<file path="src/rtl/rfphoenix_reb_tracker_pkg.sv">
// Shared types and constants for the reorder-entry tracker.
package rfphoenix_reb_tracker_pkg;

  localparam int REB_ENTRIES = 12;
  localparam int NTHREADS    = 16;
  localparam int CAUSE_W     = 12;

  typedef enum logic [1:0] {
    ST_FREE     = 2'd0,
    ST_DECODED  = 2'd1,
    ST_OUT      = 2'd2,
    ST_EXECUTED = 2'd3
  } RebState;

  typedef logic [$clog2(NTHREADS)-1:0] Tid;
  typedef logic [CAUSE_W-1:0]          CauseCode;

endpackage

</file>
<file path="src/rtl/rfphoenix_reb_tracker_if.sv">
// Allocation / issue / done / flush / commit bundle of the tracker.
interface rfphoenix_reb_tracker_if #(
  parameter int NENTRIES = rfphoenix_reb_tracker_pkg::REB_ENTRIES,
  parameter int NTHREADS = rfphoenix_reb_tracker_pkg::NTHREADS,
  parameter int TW       = $clog2(NTHREADS),
  parameter int IW       = $clog2(NENTRIES)
);
  import rfphoenix_reb_tracker_pkg::*;

  localparam int CW = $clog2(NENTRIES+1);

  logic          alloc_req;
  logic [TW-1:0] alloc_tid;
  logic          alloc_rdy;
  logic [IW-1:0] alloc_idx;
  logic          issue_v;
  logic [IW-1:0] issue_idx;
  logic          done_v;
  logic [IW-1:0] done_idx;
  CauseCode      done_cause;
  logic          flush_v;
  logic [TW-1:0] flush_tid;
  logic          cmt_v;
  logic [IW-1:0] cmt_idx;
  logic [TW-1:0] cmt_tid;
  CauseCode      cmt_cause;
  logic [CW-1:0] count;
  logic          full;
  logic          empty;

  modport master (
    output alloc_req, alloc_tid, issue_v, issue_idx, done_v, done_idx,
           done_cause, flush_v, flush_tid,
    input  alloc_rdy, alloc_idx, cmt_v, cmt_idx, cmt_tid, cmt_cause,
           count, full, empty
  );

  modport slave (
    input  alloc_req, alloc_tid, issue_v, issue_idx, done_v, done_idx,
           done_cause, flush_v, flush_tid,
    output alloc_rdy, alloc_idx, cmt_v, cmt_idx, cmt_tid, cmt_cause,
           count, full, empty
  );

endinterface

</file>
<file path="src/rtl/rfphoenix_ffo.sv">
// Find-first-one: index of the lowest set bit, plus an any-set flag.
module rfphoenix_ffo #(
  parameter int W  = 8,
  parameter int IW = $clog2(W)
) (
  input  logic [W-1:0]  vec,
  output logic          found,
  output logic [IW-1:0] idx
);

  // scan from the top so the lowest set bit is the last write
  always_comb begin
    found = |vec;
    idx   = '0;
    for (int i = W-1; i >= 0; i--)
      if (vec[i]) idx = IW'(i);
  end

endmodule

</file>
<file path="src/rtl/rfphoenix_reb_tracker.sv">
// Reorder-entry tracker: per-thread in-order commit, cross-thread
// out-of-order commit, age kept as an older-than matrix.
module rfphoenix_reb_tracker #(
  parameter int NENTRIES = rfphoenix_reb_tracker_pkg::REB_ENTRIES,
  parameter int NTHREADS = rfphoenix_reb_tracker_pkg::NTHREADS,
  parameter int TW       = $clog2(NTHREADS),
  parameter int IW       = $clog2(NENTRIES)
) (
  input logic clk,
  input logic rst,
  rfphoenix_reb_tracker_if.slave bus
);
  import rfphoenix_reb_tracker_pkg::*;

  localparam int CW = $clog2(NENTRIES+1);

  RebState       st_q    [NENTRIES];
  logic [TW-1:0] tid_q   [NENTRIES];
  CauseCode      cause_q [NENTRIES];
  // older_q[i][j] = 1: entry j was allocated before entry i
  logic [NENTRIES-1:0][NENTRIES-1:0] older_q;
  logic [CW-1:0] count_q;

  logic [NENTRIES-1:0] free_vec, busy_vec, flush_vec, cand_vec, oldest_vec;
  logic                alloc_rdy, alloc_fire, cmt_found, cmt_fire;
  logic [IW-1:0]       alloc_idx, cmt_idx;
  logic [TW-1:0]       cmt_tid;
  CauseCode            cmt_cause;
  logic [CW-1:0]       nflush;

  // occupancy and flush-target vectors
  always_comb begin
    free_vec  = '0;
    busy_vec  = '0;
    flush_vec = '0;
    for (int i = 0; i < NENTRIES; i++) begin
      free_vec[i]  = (st_q[i] == ST_FREE);
      busy_vec[i]  = (st_q[i] != ST_FREE);
      flush_vec[i] = bus.flush_v && (st_q[i] != ST_FREE) && (tid_q[i] == bus.flush_tid);
    end
  end

  // commit candidates: executed with no older live entry of the same thread
  always_comb begin
    cand_vec = '0;
    for (int i = 0; i < NENTRIES; i++) begin
      cand_vec[i] = (st_q[i] == ST_EXECUTED);
      for (int j = 0; j < NENTRIES; j++)
        if (older_q[i][j] && busy_vec[j] && (tid_q[j] == tid_q[i]))
          cand_vec[i] = 1'b0;
    end
  end

  // oldest candidate overall; age is a total order so this is one-hot
  always_comb begin
    oldest_vec = '0;
    for (int i = 0; i < NENTRIES; i++) begin
      oldest_vec[i] = cand_vec[i];
      for (int j = 0; j < NENTRIES; j++)
        if (older_q[i][j] && cand_vec[j]) oldest_vec[i] = 1'b0;
    end
  end

  rfphoenix_ffo #(.W(NENTRIES), .IW(IW)) u_free_ffo (
    .vec   (free_vec),
    .found (alloc_rdy),
    .idx   (alloc_idx)
  );

  rfphoenix_ffo #(.W(NENTRIES), .IW(IW)) u_cmt_ffo (
    .vec   (oldest_vec),
    .found (cmt_found),
    .idx   (cmt_idx)
  );

  // commit payload mux
  always_comb begin
    cmt_tid   = '0;
    cmt_cause = '0;
    for (int i = 0; i < NENTRIES; i++)
      if (oldest_vec[i]) begin
        cmt_tid   = tid_q[i];
        cmt_cause = cause_q[i];
      end
  end

  // a candidate being flushed must not also be reported as committed
  assign alloc_fire = bus.alloc_req && alloc_rdy;
  assign cmt_fire   = cmt_found && !(bus.flush_v && (cmt_tid == bus.flush_tid));

  // number of entries killed by this cycle's flush
  always_comb begin
    nflush = '0;
    for (int i = 0; i < NENTRIES; i++) nflush = nflush + CW'(flush_vec[i]);
  end

  // per-entry state: flush/commit free, alloc fills a free slot, then issue/done
  always_ff @(posedge clk or posedge rst) begin
    if (rst) begin
      for (int i = 0; i < NENTRIES; i++) begin
        st_q[i]    <= ST_FREE;
        tid_q[i]   <= '0;
        cause_q[i] <= '0;
      end
    end else begin
      for (int i = 0; i < NENTRIES; i++) begin
        if (flush_vec[i] || (cmt_fire && (cmt_idx == IW'(i)))) begin
          st_q[i] <= ST_FREE;
        end else if (alloc_fire && (alloc_idx == IW'(i))) begin
          st_q[i]    <= ST_DECODED;
          tid_q[i]   <= bus.alloc_tid;
          cause_q[i] <= '0;
        end else if (bus.issue_v && (bus.issue_idx == IW'(i)) && (st_q[i] == ST_DECODED)) begin
          st_q[i] <= ST_OUT;
        end else if (bus.done_v && (bus.done_idx == IW'(i)) && (st_q[i] == ST_OUT)) begin
          st_q[i]    <= ST_EXECUTED;
          cause_q[i] <= bus.done_cause;
        end
      end
    end
  end

  // new entry is younger than every live entry; clear its stale column
  always_ff @(posedge clk or posedge rst) begin
    if (rst) begin
      older_q <= '0;
    end else if (alloc_fire) begin
      for (int i = 0; i < NENTRIES; i++)
        for (int j = 0; j < NENTRIES; j++)
          if (alloc_idx == IW'(i))      older_q[i][j] <= busy_vec[j];
          else if (alloc_idx == IW'(j)) older_q[i][j] <= 1'b0;
    end
  end

  // occupancy counter
  always_ff @(posedge clk or posedge rst) begin
    if (rst) count_q <= '0;
    else     count_q <= count_q + CW'(alloc_fire) - CW'(cmt_fire) - nflush;
  end

  assign bus.alloc_rdy = alloc_rdy;
  assign bus.alloc_idx = alloc_idx;
  assign bus.cmt_v     = cmt_fire;
  assign bus.cmt_idx   = cmt_idx;
  assign bus.cmt_tid   = cmt_tid;
  assign bus.cmt_cause = cmt_cause;
  assign bus.count     = count_q;
  assign bus.full      = (count_q == CW'(NENTRIES));
  assign bus.empty     = (count_q == '0);

endmodule
</file>
<file path="src/flat_wrapper.sv">
// flat-port wrapper written by rule: the top's interface ports become plain ports
module rfphoenix_reb_tracker_flat import rfphoenix_reb_tracker_pkg::*;
#(
  parameter int NENTRIES = rfphoenix_reb_tracker_pkg::REB_ENTRIES,
  parameter int NTHREADS = rfphoenix_reb_tracker_pkg::NTHREADS,
  parameter int TW       = $clog2(NTHREADS),
  parameter int IW       = $clog2(NENTRIES)
)
  (clk, rst, bus_alloc_req, bus_alloc_tid, bus_issue_v, bus_issue_idx, bus_done_v, bus_done_idx, bus_done_cause, bus_flush_v, bus_flush_tid, bus_alloc_rdy, bus_alloc_idx, bus_cmt_v, bus_cmt_idx, bus_cmt_tid, bus_cmt_cause, bus_count, bus_full, bus_empty);
  rfphoenix_reb_tracker_if #(.NENTRIES(NENTRIES), .NTHREADS(NTHREADS), .TW(TW), .IW(IW)) bus_i ();
  input logic clk;
  input logic rst;
  input wire logic [$bits(bus_i.alloc_req)-1:0] bus_alloc_req;
  input wire logic [$bits(bus_i.alloc_tid)-1:0] bus_alloc_tid;
  input wire logic [$bits(bus_i.issue_v)-1:0] bus_issue_v;
  input wire logic [$bits(bus_i.issue_idx)-1:0] bus_issue_idx;
  input wire logic [$bits(bus_i.done_v)-1:0] bus_done_v;
  input wire logic [$bits(bus_i.done_idx)-1:0] bus_done_idx;
  input wire logic [$bits(bus_i.done_cause)-1:0] bus_done_cause;
  input wire logic [$bits(bus_i.flush_v)-1:0] bus_flush_v;
  input wire logic [$bits(bus_i.flush_tid)-1:0] bus_flush_tid;
  output wire logic [$bits(bus_i.alloc_rdy)-1:0] bus_alloc_rdy;
  output wire logic [$bits(bus_i.alloc_idx)-1:0] bus_alloc_idx;
  output wire logic [$bits(bus_i.cmt_v)-1:0] bus_cmt_v;
  output wire logic [$bits(bus_i.cmt_idx)-1:0] bus_cmt_idx;
  output wire logic [$bits(bus_i.cmt_tid)-1:0] bus_cmt_tid;
  output wire logic [$bits(bus_i.cmt_cause)-1:0] bus_cmt_cause;
  output wire logic [$bits(bus_i.count)-1:0] bus_count;
  output wire logic [$bits(bus_i.full)-1:0] bus_full;
  output wire logic [$bits(bus_i.empty)-1:0] bus_empty;
  assign bus_i.alloc_req = bus_alloc_req;
  assign bus_i.alloc_tid = bus_alloc_tid;
  assign bus_i.issue_v = bus_issue_v;
  assign bus_i.issue_idx = bus_issue_idx;
  assign bus_i.done_v = bus_done_v;
  assign bus_i.done_idx = bus_done_idx;
  assign bus_i.done_cause = bus_done_cause;
  assign bus_i.flush_v = bus_flush_v;
  assign bus_i.flush_tid = bus_flush_tid;
  assign bus_alloc_rdy = bus_i.alloc_rdy;
  assign bus_alloc_idx = bus_i.alloc_idx;
  assign bus_cmt_v = bus_i.cmt_v;
  assign bus_cmt_idx = bus_i.cmt_idx;
  assign bus_cmt_tid = bus_i.cmt_tid;
  assign bus_cmt_cause = bus_i.cmt_cause;
  assign bus_count = bus_i.count;
  assign bus_full = bus_i.full;
  assign bus_empty = bus_i.empty;
  rfphoenix_reb_tracker #(.NENTRIES(NENTRIES), .NTHREADS(NTHREADS), .TW(TW), .IW(IW)) u_core (.clk(clk), .rst(rst), .bus(bus_i));
endmodule
</file>
<file path="config.mk">
export PLATFORM = ihp-sg13g2
export DESIGN_NAME = rfphoenix_reb_tracker_flat
export DESIGN_NICKNAME = d
export VERILOG_FILES = /design/src/rtl/rfphoenix_reb_tracker_pkg.sv /design/src/rtl/rfphoenix_reb_tracker_if.sv /design/src/rtl/rfphoenix_ffo.sv /design/src/rtl/rfphoenix_reb_tracker.sv /design/src/flat_wrapper.sv
export SDC_FILE = /design/constraint.sdc
export NUM_CORES = 1
export LEC_CHECK = 0
export BUFFER_PORTS_ARGS = -buffer_cell sg13g2_buf_4
export CORE_AREA = 25 25 275 377
export DETAILED_ROUTE_END_ITERATION = 10
export DIE_AREA = 0 0 300 402
export GPL_ROUTABILITY_DRIVEN = 0
export HOLD_SLACK_MARGIN = 0.05
export PLACE_DENSITY = 0.83
export SLEW_MARGIN = 0
export SYNTH_ARGS = -nofsm -noshare
export SYNTH_HDL_FRONTEND = slang
export SYNTH_SLANG_ARGS = --single-unit
</file>
<file path="constraint.sdc">
create_clock -name clk -period 9.7 [get_ports clk]
set_clock_uncertainty 0.15 [all_clocks]
set_input_delay 0.97 -clock clk [delete_from_list [all_inputs] [get_ports clk]]
set_output_delay 0.97 -clock clk [all_outputs]
set_load 0.01 [all_outputs]
</file>
==> results of run 1 <==
-- power by group through the flow --
stage | Sequential [mW] | Combinational [mW] | Clock, mW
2_1_floorplan | 2.85 | 2.50 | 0
3_3_place_gp | 3.01 | 2.71 | 0
3_5_place_dp | 3.03 | 2.80 | 0
4_1_cts | 3.01 | 2.82 | 1.32
5_1_grt | 3.06 | 3.08 | 1.37
6_report | 3.03 | 2.91 | 1.32
-- cell usage after synthesis --
| cell | count | share of area |
|---|---|---|
| dfrbpq_1 | 364 | 0.37 |
| xor2_1 | 295 | 0.088 |
| o21ai_1 | 282 | 0.053 |
| mux2_1 | 222 | 0.083 |
| nand2_1 | 193 | 0.029 |
| nand3_1 | 190 | 0.036 |
| buf_1 | 161 | 0.024 |
| inv_1 | 137 | 0.015 |
| and2_1 | 136 | 0.025 |
| nor2b_1 | 110 | 0.021 |
| buf_8 | 91 | 0.044 |
| nor2_1 | 91 | 0.014 |
| a21oi_1 | 87 | 0.016 |
| a22oi_1 | 83 | 0.019 |
| buf_4 | 69 | 0.021 |
| nor4_2 | 69 | 0.031 |
| buf_2 | 48 | 0.0090 |
| xnor2_1 | 42 | 0.013 |
| nand4_1 | 41 | 0.0092 |
| nor3_1 | 41 | 0.0077 |
| and3_1 | 40 | 0.010 |
| a21o_1 | 29 | 0.0076 |
| nand2b_1 | 24 | 0.0045 |
| and4_1 | 22 | 0.0066 |
| nor4_1 | 22 | 0.0049 |
| and3_2 | 21 | 0.0055 |
| nand3b_1 | 19 | 0.0050 |
| a221oi_1 | 17 | 0.0051 |
| or2_1 | 15 | 0.0028 |
| buf_16 | 13 | 0.012 |
| a21oi_2 | 7 | 0.0021 |
| nor2_2 | 7 | 0.0016 |
| or4_1 | 7 | 0.0021 |
| or3_1 | 6 | 0.0016 |
| nor3_2 | 3 | 0.0010 |
| and4_2 | 1 | 0.00034 |
| nor2b_2 | 1 | 0.00026 |
-- state kept, by name, indices dropped and copies added, names as in the netlist --
register          cells
u_core.older_q      144
u_core.cause_q      144
u_core.st_q          24
u_core.bus.count      4
u_core.tid_q         48
-- routing by layer --
metal   wire length (um)  track usage
Metal4             25600       0.0622
Metal3             45400        0.173
Metal2             55300        0.331
Metal5              1870     0.000257
-- final cells by class --
| type | instances | area (um^2) |
|---|---|---|
| clock buffers | 57 | 2590 |
| fillers | 4447 | 37800 |
| flip-flops and latches | 364 | 17800 |
| clock inverters | 1 | 10.9 |
| multi-input cells | 2123 | 24500 |
| inverters | 137 | 746 |
| repair buffers | 375 | 3190 |
-- worst min-delay path by stage --
| stage | start | endpoint | slack [ns] | cells past startpoint |
|---|---|---|---|---|
| floorplan | u_core.older_q[0] | u_core.older_q[0] | 0.10 | 1 |
| global placement | u_core.older_q[0] | u_core.older_q[0] | 0.11 | 1 |
| detailed placement | u_core.older_q[0] | u_core.older_q[0] | 0.11 | 1 |
| CTS | u_core.older_q[0] | u_core.older_q[0] | 0.12 | 1 |
| global route | u_core.older_q[0] | u_core.older_q[0] | 0.13 | 1 |
| finish | u_core.older_q[0] | u_core.older_q[0] | 0.12 | 1 |
-- kinds of logic after synthesis --
kind of cell	synth area share
AOI/OAI and AO/OA	0.103
DFF	0.368
buffers and inverters	0.126
muxes	0.0832
and+or+nand+nor	0.219
xor gates and xnor gates	0.101
-- critical path: stages, from the launching register on --
cell	delay [ns]
dfrbpq_1	0.31
buf_1	0.38
xor2_1	0.16
nor4_2	0.32
a22oi_1	0.27
and2_1	0.19
buf_1	0.14
nand3_1	0.08
nand4_1	0.33
or3_1	0.33
buf_1	0.17
buf_1	0.14
buf_1	0.15
nand3_1	0.07
o21ai_1	0.06
mux2_1	0.13
mux2_1	0.12
mux2_1	0.13
mux2_1	0.13
mux2_1	0.11
mux2_1	0.13
mux2_1	0.12
mux2_1	0.13
mux2_1	0.12
mux2_1	0.13
buf_4	0.09
-- through the flow --
stage,setup WS [ns],instance area [um^2]
2_1_floorplan,2.24,48400
3_3_place_gp,4.35,46300
3_5_place_dp,4.26,46300
4_1_cts,3.89,48900
5_1_grt,3.57,48900
6_report,3.80,48900
==> impl_results.md, run 1 <==
* Gate power share at 0.401
* Setup tns final at 0 ns
* Cell Rows at 92
* WP data required at 8.58 ns
* ANT cells at 0
* Final setup violating endpoints at 0
* Initial DRC count at 3258
* CP Max Fanout at 8
* CTS Buf Count at 55
* Placed Instances at 2999
* Worst setup path startpoint: u_core.tid_q[47]
* Routed vias at 24606
* Min cycle time layout at 5.90 ns
* Max-fanout violation count at 0
* Switching pwr at 2.54 mW
* Power Total at 7.26 mW
* Fin. max-slew vios at 0
* Crit share post-route at 0.608
* Fmax achieved at 169 MHz
* Hpwl dp at 103000 um
* Syn_nets at 3040
* Tapcells at 0
* Max H-tree Level at 3
* Fin util at 0.564
* Remaining global-route overflow at 0
* Final Non-Filler Cells at 3057
* Status: completed
* Switching Share at 0.349
* Internal power at 4.73 mW
* Post-Syn Area at 48400 um^2
* Total Routing Usage GR at 0.136
* Starting Density at 0.559
* Worst R2R End: u_core.cause_q[143]
* #FFs+latches synth at 364
* Root Buffer: buf_16
* Most common cell after layout, fill and taps aside: dfrbpq_1
* First-pass GRT wire length at 184000 um
* Synthesized area per cell at 16.1 um^2
* Full die area at 121000 um^2
* MaxCap Viol Count at 0
* Avg WL per Cell at 41.9 um
* WS Path Type: flop to primary output
* Synth cell types at 37
* Post-CTS setup buffers at 0
* Worst min path class: flop to flop
* Initial antenna violation count at 0
* Clk sink count at 364
* Crit path launch type: flop
* Most frequent cells in the layout: 364 x dfrbpq_1, 310 x buf_1, 295 x xor2_1
* Vias in the first global route at 22710
* PD cells at 149 nW/um^2
* Register area share after synthesis at 0.368
* Nets at 3090
* Core area at 86600 um^2
* Leakage at 2690 nW
* Share of layout cells above drive strength 1 at 0.0759
* I/O pin cnt at 66
* Port buffer count at 65
* DRC violations left at 0
* Ys Warns at 1
* Peak supply drop at 2.61 mV
* Routed vias/inst at 8.05
* Sequential power share at 0.417
* CP endpoint: bus_cmt_cause[3]
* Reg-to-reg setup timing slack at 4.06 ns
* Max clock buf depth at 3
* Unrepaired setup endpoints after global routing: no
* Post-Route WL at 128000 um
* Synth Instances at 3006
* CP Data Arrival Time at 4.78 ns
* Die W at 300 um
* # resized after CTS at 0
* FF-to-FF path depth at 25
* Fin Hold WS at 0.120 ns
* DR pass1 iterations at 7
* Worst skew pair latency at 0.29 ns
* Final hold vios at 0
* Cts hold-fix bufs at 0
* Slew headroom at 0.625
* CTS tree: done
* R2r startpoint: u_core.tid_q[47]
* Vert. Die Dim at 402 um
* Clock network fraction of total power at 0.182
* Slew @ Worst Pin at 0.941 ns
* Syn-to-layout area delta at 0.926%
* Routed Antenna Nets at 0
* Worst-path clk slew at 0.02 ns
* CP endpoint kind: primary output
* Pin count of the biggest net entering global routing at 9
(Power assumes the default switching activity.)
==> run 2, diff against run 1 <==
--- a/config.mk
+++ b/config.mk
@@ -11,7 +11,7 @@
 export DIE_AREA = 0 0 300 402
 export GPL_ROUTABILITY_DRIVEN = 0
 export HOLD_SLACK_MARGIN = 0.05
-export PLACE_DENSITY = 0.83
+export PLACE_DENSITY = 0.86
 export SLEW_MARGIN = 0
 export SYNTH_ARGS = -nofsm -noshare
 export SYNTH_HDL_FRONTEND = slang
==> constraint.sdc (replaced) <==
create_clock -name clk -period 5.3 [get_ports clk]
set_clock_uncertainty 0.15 [all_clocks]
set_input_delay 0.53 -clock clk [delete_from_list [all_inputs] [get_ports clk]]
set_output_delay 0.53 -clock clk [all_outputs]
set_load 0.01 [all_outputs]
==> run 2 against run 1 <==
Compared with the run above: first-iteration DRC count down 0.68%; core utilization increased by 0.74 points; via count fell by 0.46%; largest cell class unchanged; flip-flop and latch count unchanged; non-clock buffer count rose by 51; critical endpoint is now bus_cmt_cause[8].
==> impl_results.md, run 2 (synthesized netlist as in run 1, its figures left out) <==
* Status: completed
* Leakage at 2660 nW (-1.1%)
* Die W at 300 um (unchanged)
* CP endpoint kind: primary output
* Power Total at 13.4 mW (+84%)
* Placed Instances at 3042 (+1.4%)
* ANT cells at 0 (unchanged)
* Pin count of the biggest net entering global routing at 9 (unchanged)
* Routed Antenna Nets at 0 (unchanged)
* First-pass GRT wire length at 181000 um (-1.7%)
* Place WS at 0.348 ns (-3.91 ns)
* Full die area at 121000 um^2 (unchanged)
* Max-fanout violation count at 0 (unchanged)
* Worst skew pair latency at 0.29 ns (about the same)
* CTS tree: done
* Max H-tree Level at 3 (unchanged)
* Top Registers: u_core.cause_q (144), u_core.older_q (144), u_core.tid_q (48)
* Tapcells at 0 (unchanged)
* Most common cell after layout, fill and taps aside: dfrbpq_1
* Max incr delay on CP at 0.30 ns (-0.08 ns)
* CP Data Arrival Time at 4.48 ns (-0.30 ns)
* PD cells at 271 nW/um^2 (+82%)
* Crit path buf inv count at 6 (unchanged)
* DRC violations left at 0 (unchanged)
* Avg WL per Cell at 40.8 um (-2.6%)
* DR pass1 iterations at 8 (+1)
* Starting Density at 0.559 (unchanged)
* Slew headroom at 0.598 (-0.0265)
* WS Path Type: flop to primary output
* Share of layout cells above drive strength 1 at 0.0956 (+0.0197)
* Port buffer count at 65 (unchanged)
* Routed vias at 24494 (-0.46%)
* CP Max Fanout at 7 (-1)
* Metal3 WL at 46000 um (+1.3%)
* Initial antenna violation count at 0 (unchanged)
* Fin. max-slew vios at 0 (unchanged)
* Post-Route WL at 127000 um (-1.0%)
* Final worst slack at 0.144 ns (-3.66 ns)
* Vias in the first global route at 22447 (-1.2%)
* Routed length on Metal2 at 55100 um (-0.47%)
* Clk sink count at 364 (unchanged)
* Setup tns final at 0 ns (unchanged)
* Min cycle time layout at 5.16 ns
* Syn-to-layout area delta at 2.25%
* CP delay by family, top: multiplexers
* Final Non-Filler Cells at 3108 (+1.7%)
* Most frequent cells in the layout: 361 x dfrbpq_1, 301 x buf_1, 295 x xor2_1
* Routed vias/inst at 7.88 (-2.1%)
* Final setup violating endpoints at 0 (unchanged)
* Vert. Die Dim at 402 um (unchanged)
* Remaining global-route overflow at 0 (unchanged)
* Max clock buf depth at 3 (unchanged)
* Worst min path class: flop to flop
* Crit path launch type: flop
* Root Buffer: buf_16
* I/O pin cnt at 66 (unchanged)
* Cts hold-fix bufs at 0 (unchanged)
* MaxCap Viol Count at 0 (unchanged)
* Slew @ Worst Pin at 1.01 ns (+0.0664 ns)
* Peak supply drop at 4.10 mV (+57%)
* Core area at 86600 um^2 (unchanged)
* Total Routing Usage GR at 0.134 (-0.00187)
* Final hold vios at 0 (unchanged)
* Crit share post-route at 0.973
* CTS Buf Count at 55 (unchanged)
* Fmax achieved at 194 MHz
* Nets at 3141 (+1.7%)
* Critical-path top delay cell: buf_1
* Hpwl dp at 101000 um (-2.5%)
* DR WL Metal4 at 23800 um (-7.0%)
* Worst-path clk slew at 0.02 ns (about the same)
* Cell Rows at 92 (unchanged)
* WP data required at 4.62 ns (-3.96 ns)
* CP most frequent cell: mux2_1
* Initial DRC count at 3236 (-0.68%)
* Fin Hold WS at 0.117 ns (-0.00302 ns)
==> run 2: report_power, final <==
part | switching, mW | total (mW) | internal (mW)
clock | 0.847 | 2.41 | 1.57
combinational | 3.18 | 5.46 | 2.28
sequential | 0.612 | 5.53 | 4.91
==> run 2: layout make-up <==
class	instances	area, um^2
fill	4409	37100
timing repair buffer	426	3820
clock inverter	1	10.9
multi-input combinational	2123	24500
sequential	364	17800
inverter	137	748
clock buffer	57	2590
==> run 2: timing repair <==
action,in CTS,in global routing
gates resized for setup,1,13
pin swaps,1,6
endpoints found under the setup margin,4,29
setup buffers,2,6
==> run 2: path summary, 6_finish.rpt <==
path / slack (ns) / cells past startpoint / start / end
setup / recovery: 0.14 / 25 / u_core.tid_q[21] / bus_cmt_cause[8]
min in group asynchronous: 0.59 / 3 / rst / u_core.older_q[94]
hold / removal: 0.12 / 1 / u_core.older_q[0] / u_core.older_q[0]
setup reg to reg: 0.31 / 28 / u_core.tid_q[29] / u_core.cause_q[96]
hold reg to reg: 0.12 / 1 / u_core.older_q[0] / u_core.older_q[0]
max in group asynchronous: 3.28 / 7 / rst / u_core.st_q[14]
==> run 2: through the flow <==
step	area [um^2]	util
after floorplan	48400	-
after global routing	49500	0.571
after detailed placement	46800	0.540
after CTS	49400	0.570
after global placement	46800	0.540
final	49500	0.571
==> run 2: layer usage <==
metal / track usage / up-vias / share of wire
Metal5: 0.000887 / - / 0.016
Metal1: - / 10656 / -
Metal4: 0.0575 / 308 / 0.19
Metal2: 0.323 / 11329 / 0.43
Metal3: 0.176 / 2201 / 0.36
==> run 3, diff against run 2 <==
--- a/config.mk
+++ b/config.mk
@@ -6,11 +6,12 @@
 export NUM_CORES = 1
 export LEC_CHECK = 0
 export BUFFER_PORTS_ARGS = -buffer_cell sg13g2_buf_4
-export CORE_AREA = 25 25 275 377
+export CORE_AREA = 25 25 320 323
 export DETAILED_ROUTE_END_ITERATION = 10
-export DIE_AREA = 0 0 300 402
+export DIE_AREA = 0 0 345 348
 export GPL_ROUTABILITY_DRIVEN = 0
 export HOLD_SLACK_MARGIN = 0.05
+export MAX_ROUTING_LAYER = Metal4
 export PLACE_DENSITY = 0.86
 export SLEW_MARGIN = 0
 export SYNTH_ARGS = -nofsm -noshare
==> run 3 against run 2 <==
Compared with the run above: cell count shrank 0.42%; total power is essentially flat; core utilization fell by 0.30 points; clock-buffer cell count is the same; critical endpoint is now bus_cmt_cause[11]; largest cell class unchanged; highest routed layer is now Metal4.
==> impl_results.md, run 3 (synthesized netlist as in run 1, its figures left out) <==
* Status: completed
* Gate power share at 0.409 (about the same)
* Crit path launch type: flop
* Remaining global-route overflow at 0 (unchanged)
* FF-to-FF path depth at 24 (-14%)
* WP data required at 4.62 ns (about the same)
* Worst R2R End: u_core.cause_q[43]
* Initial antenna violation count at 0 (unchanged)
* Worst min path class: flop to flop
* Cell Rows at 78 (-15%)
* DRC violations left at 0 (unchanged)
* Grt Metal2 use at 0.309 (-0.0131)
* Fmax achieved at 193 MHz (-0.52%)
* Root Buffer: buf_16
* R2r startpoint: u_core.tid_q[3]
* MaxCap Viol Count at 0 (unchanged)
* Internal power at 8.71 mW (-0.57%)
* Routed length on Metal2 at 52100 um (-5.3%)
* WS Path Type: flop to primary output
* Max-fanout violation count at 0 (unchanged)
* Hold Path Depth at 1 (unchanged)
* First-pass GRT wire length at 183000 um (+1.0%)
* ANT cells at 0 (unchanged)
* Syn-to-layout area delta at 1.84%
* Peak supply drop at 6.33 mV (+55%)
* Port buffer count at 65 (unchanged)
* Pin count of the biggest net entering global routing at 9 (unchanged)
* Max clock buf depth at 3 (unchanged)
* Place WS at 0.442 ns (+0.0937 ns)
* CP Data Arrival Time at 4.50 ns (+0.02 ns)
* CTS tree: done
* Metal4 usage at 0.0125 (-0.0450)
* Most frequent cells in the layout: 364 x dfrbpq_1, 298 x buf_1, 295 x xor2_1
* Max H-tree Level at 3 (unchanged)
* Unrepaired setup endpoints after global routing: yes
* Worst skew pair latency at 0.29 ns (about the same)
* Crit share post-route at 0.978 (+0.00504)
* CP endpoint kind: primary output
* Final worst slack at 0.118 ns (-0.0267 ns)
* Nets at 3128 (-0.41%)
* DR pass1 iterations at 10 (+2)
* Routed Antenna Nets at 0 (unchanged)
* CP Max Fanout at 8 (+1)
* Avg WL per Cell at 40.5 um (-0.83%)
* Sequential power share at 0.411 (about the same)
* Clock network fraction of total power at 0.180 (about the same)
* Clk sink count at 364 (unchanged)
* Most Used Layer, Global Route: Metal2
* Vert. Die Dim at 348 um (-13%)
* Final instance area at 49300 um^2 (-0.39%)
* Hpwl dp at 97300 um (-3.2%)
* Total Routing Usage GR at 0.182 (+0.0480)
* Tapcells at 0 (unchanged)
* Initial DRC count at 3524 (+8.9%)
* Area after DPL at 46600 um^2 (-0.42%)
* Setup tns final at 0 ns (unchanged)
* Leakage at 2670 nW (+0.25%)
* Die W at 345 um (+15%)
* Worst-path clk slew at 0.02 ns (about the same)
* Routed vias at 24255 (-0.98%)
* Fin Hold WS at 0.119 ns (+0.00208 ns)
* Routed vias/inst at 7.84 (-0.56%)
* Core area at 86800 um^2 (+0.14%)
* DR WL Metal4 at 16900 um (-29%)
* Final hold vios at 0 (unchanged)
* Post-Route WL at 125000 um (-1.2%)
* CTS Buf Count at 55 (unchanged)
* Metal3 usage at 0.216 (+0.0398)
* Most common cell after layout, fill and taps aside: dfrbpq_1
* Reg-to-reg setup timing slack at 0.14 ns (-0.17 ns)
* Final setup violating endpoints at 0 (unchanged)
* Top Registers: u_core.cause_q (144), u_core.older_q (144), u_core.tid_q (48)
* PD cells at 272 nW/um^2 (+0.45%)
* Worst setup path startpoint: u_core.tid_q[3]
* Switching pwr at 4.70 mW (+1.3%)
* I/O pin cnt at 66 (unchanged)
* Fin. max-slew vios at 0 (unchanged)
* Share of layout cells above drive strength 1 at 0.0921 (-0.00348)
* Switching Share at 0.350 (+0.00414)
* CP endpoint: bus_cmt_cause[11]
* Starting Density at 0.558 (-0.000771)
* Slew @ Worst Pin at 0.859 ns (-0.149 ns)
* Metal3 WL at 56300 um (+23%)
* Slew headroom at 0.657 (+0.0592)
* Full die area at 120000 um^2 (-0.45%)
* Min cycle time layout at 5.18 ns (+0.0267 ns)
* Vias in the first global route at 22960 (+2.3%)
## run 3: cell types whose count changed in the layout (fill, tap and decap cells not counted)
cell / previous run / this run
dfrbpq_2: 3 / 0
dfrbpq_1: 361 / 364
a21oi_2: 8 / 7
nor2_2: 7 / 8
buf_2: 43 / 42
buf_4: 76 / 70
or3_2: 0 / 1
or3_1: 6 / 5
a21oi_1: 86 / 87
buf_1: 301 / 298
nor2_1: 91 / 90
buf_8: 6 / 3
## run 3: layer usage
metal | vias up | share of wire
Metal1 | 10636 | -
Metal2 | 11275 | 0.42
Metal3 | 2344 | 0.45
Metal4 | 0 | 0.13
Metal5 | - | 0
## run 3: through the flow
step                 util  instances  total power, mW
floorplan               -       3006             9.74
global placement    0.537       3029             10.5
detailed placement  0.537       3029             10.6
CTS                 0.567       3087             13.1
global route        0.568       3095             13.8
finish              0.568       3095             13.4
## run 3: worst min-delay path by stage
stage	from	end	slack (ns)
2_1_floorplan	u_core.older_q[0]	u_core.older_q[0]	0.10
3_3_place_gp	u_core.older_q[104]	u_core.older_q[104]	0.11
3_5_place_dp	u_core.older_q[143]	u_core.older_q[143]	0.11
4_1_cts	u_core.older_q[0]	u_core.older_q[0]	0.12
5_1_grt	u_core.older_q[0]	u_core.older_q[0]	0.13
6_report	u_core.older_q[0]	u_core.older_q[0]	0.12
## run 3: power by group through the flow
stage               combinational [mW]  sequential (mW)  clock, mW
detailed placement                5.14             5.50          0
global route                      5.76             5.56       2.49
CTS                               5.21             5.48       2.39
floorplan                         4.58             5.16          0
finish                            5.48             5.51       2.41
global placement                  4.99             5.48          0
## run 3: repair_timing
item | 4_1_cts | 5_1_grt
setup endpoints to repair | 0 | 66
hold buffers | 0 | 0
setup buffers | 0 | 8
resized for setup | 0 | 13
## run 3: critical path: stages, from the launching register on
cell      delay (ns)
dfrbpq_1        0.35
buf_2           0.26
xor2_1          0.13
nor4_2          0.33
a22oi_1         0.27
and2_1          0.13
buf_1           0.16
nand3_1         0.10
nand4_1         0.26
or3_2           0.35
buf_1           0.17
buf_1           0.15
nand3_1         0.07
o21ai_1         0.07
mux2_1          0.13
mux2_1          0.12
mux2_1          0.14
mux2_1          0.13
mux2_1          0.13
mux2_1          0.13
mux2_1          0.13
mux2_1          0.13
mux2_1          0.13
mux2_1          0.15
buf_4           0.09
## run 3: cell type report
type                       count  area [um^2]
clock inverter                 1         10.9
fill                        4464        37500
clock buffer                  57         2590
sequential                   364        17800
multi-input combinational   2123        24500
inverter                     137          748
timing repair buffer         413         3630
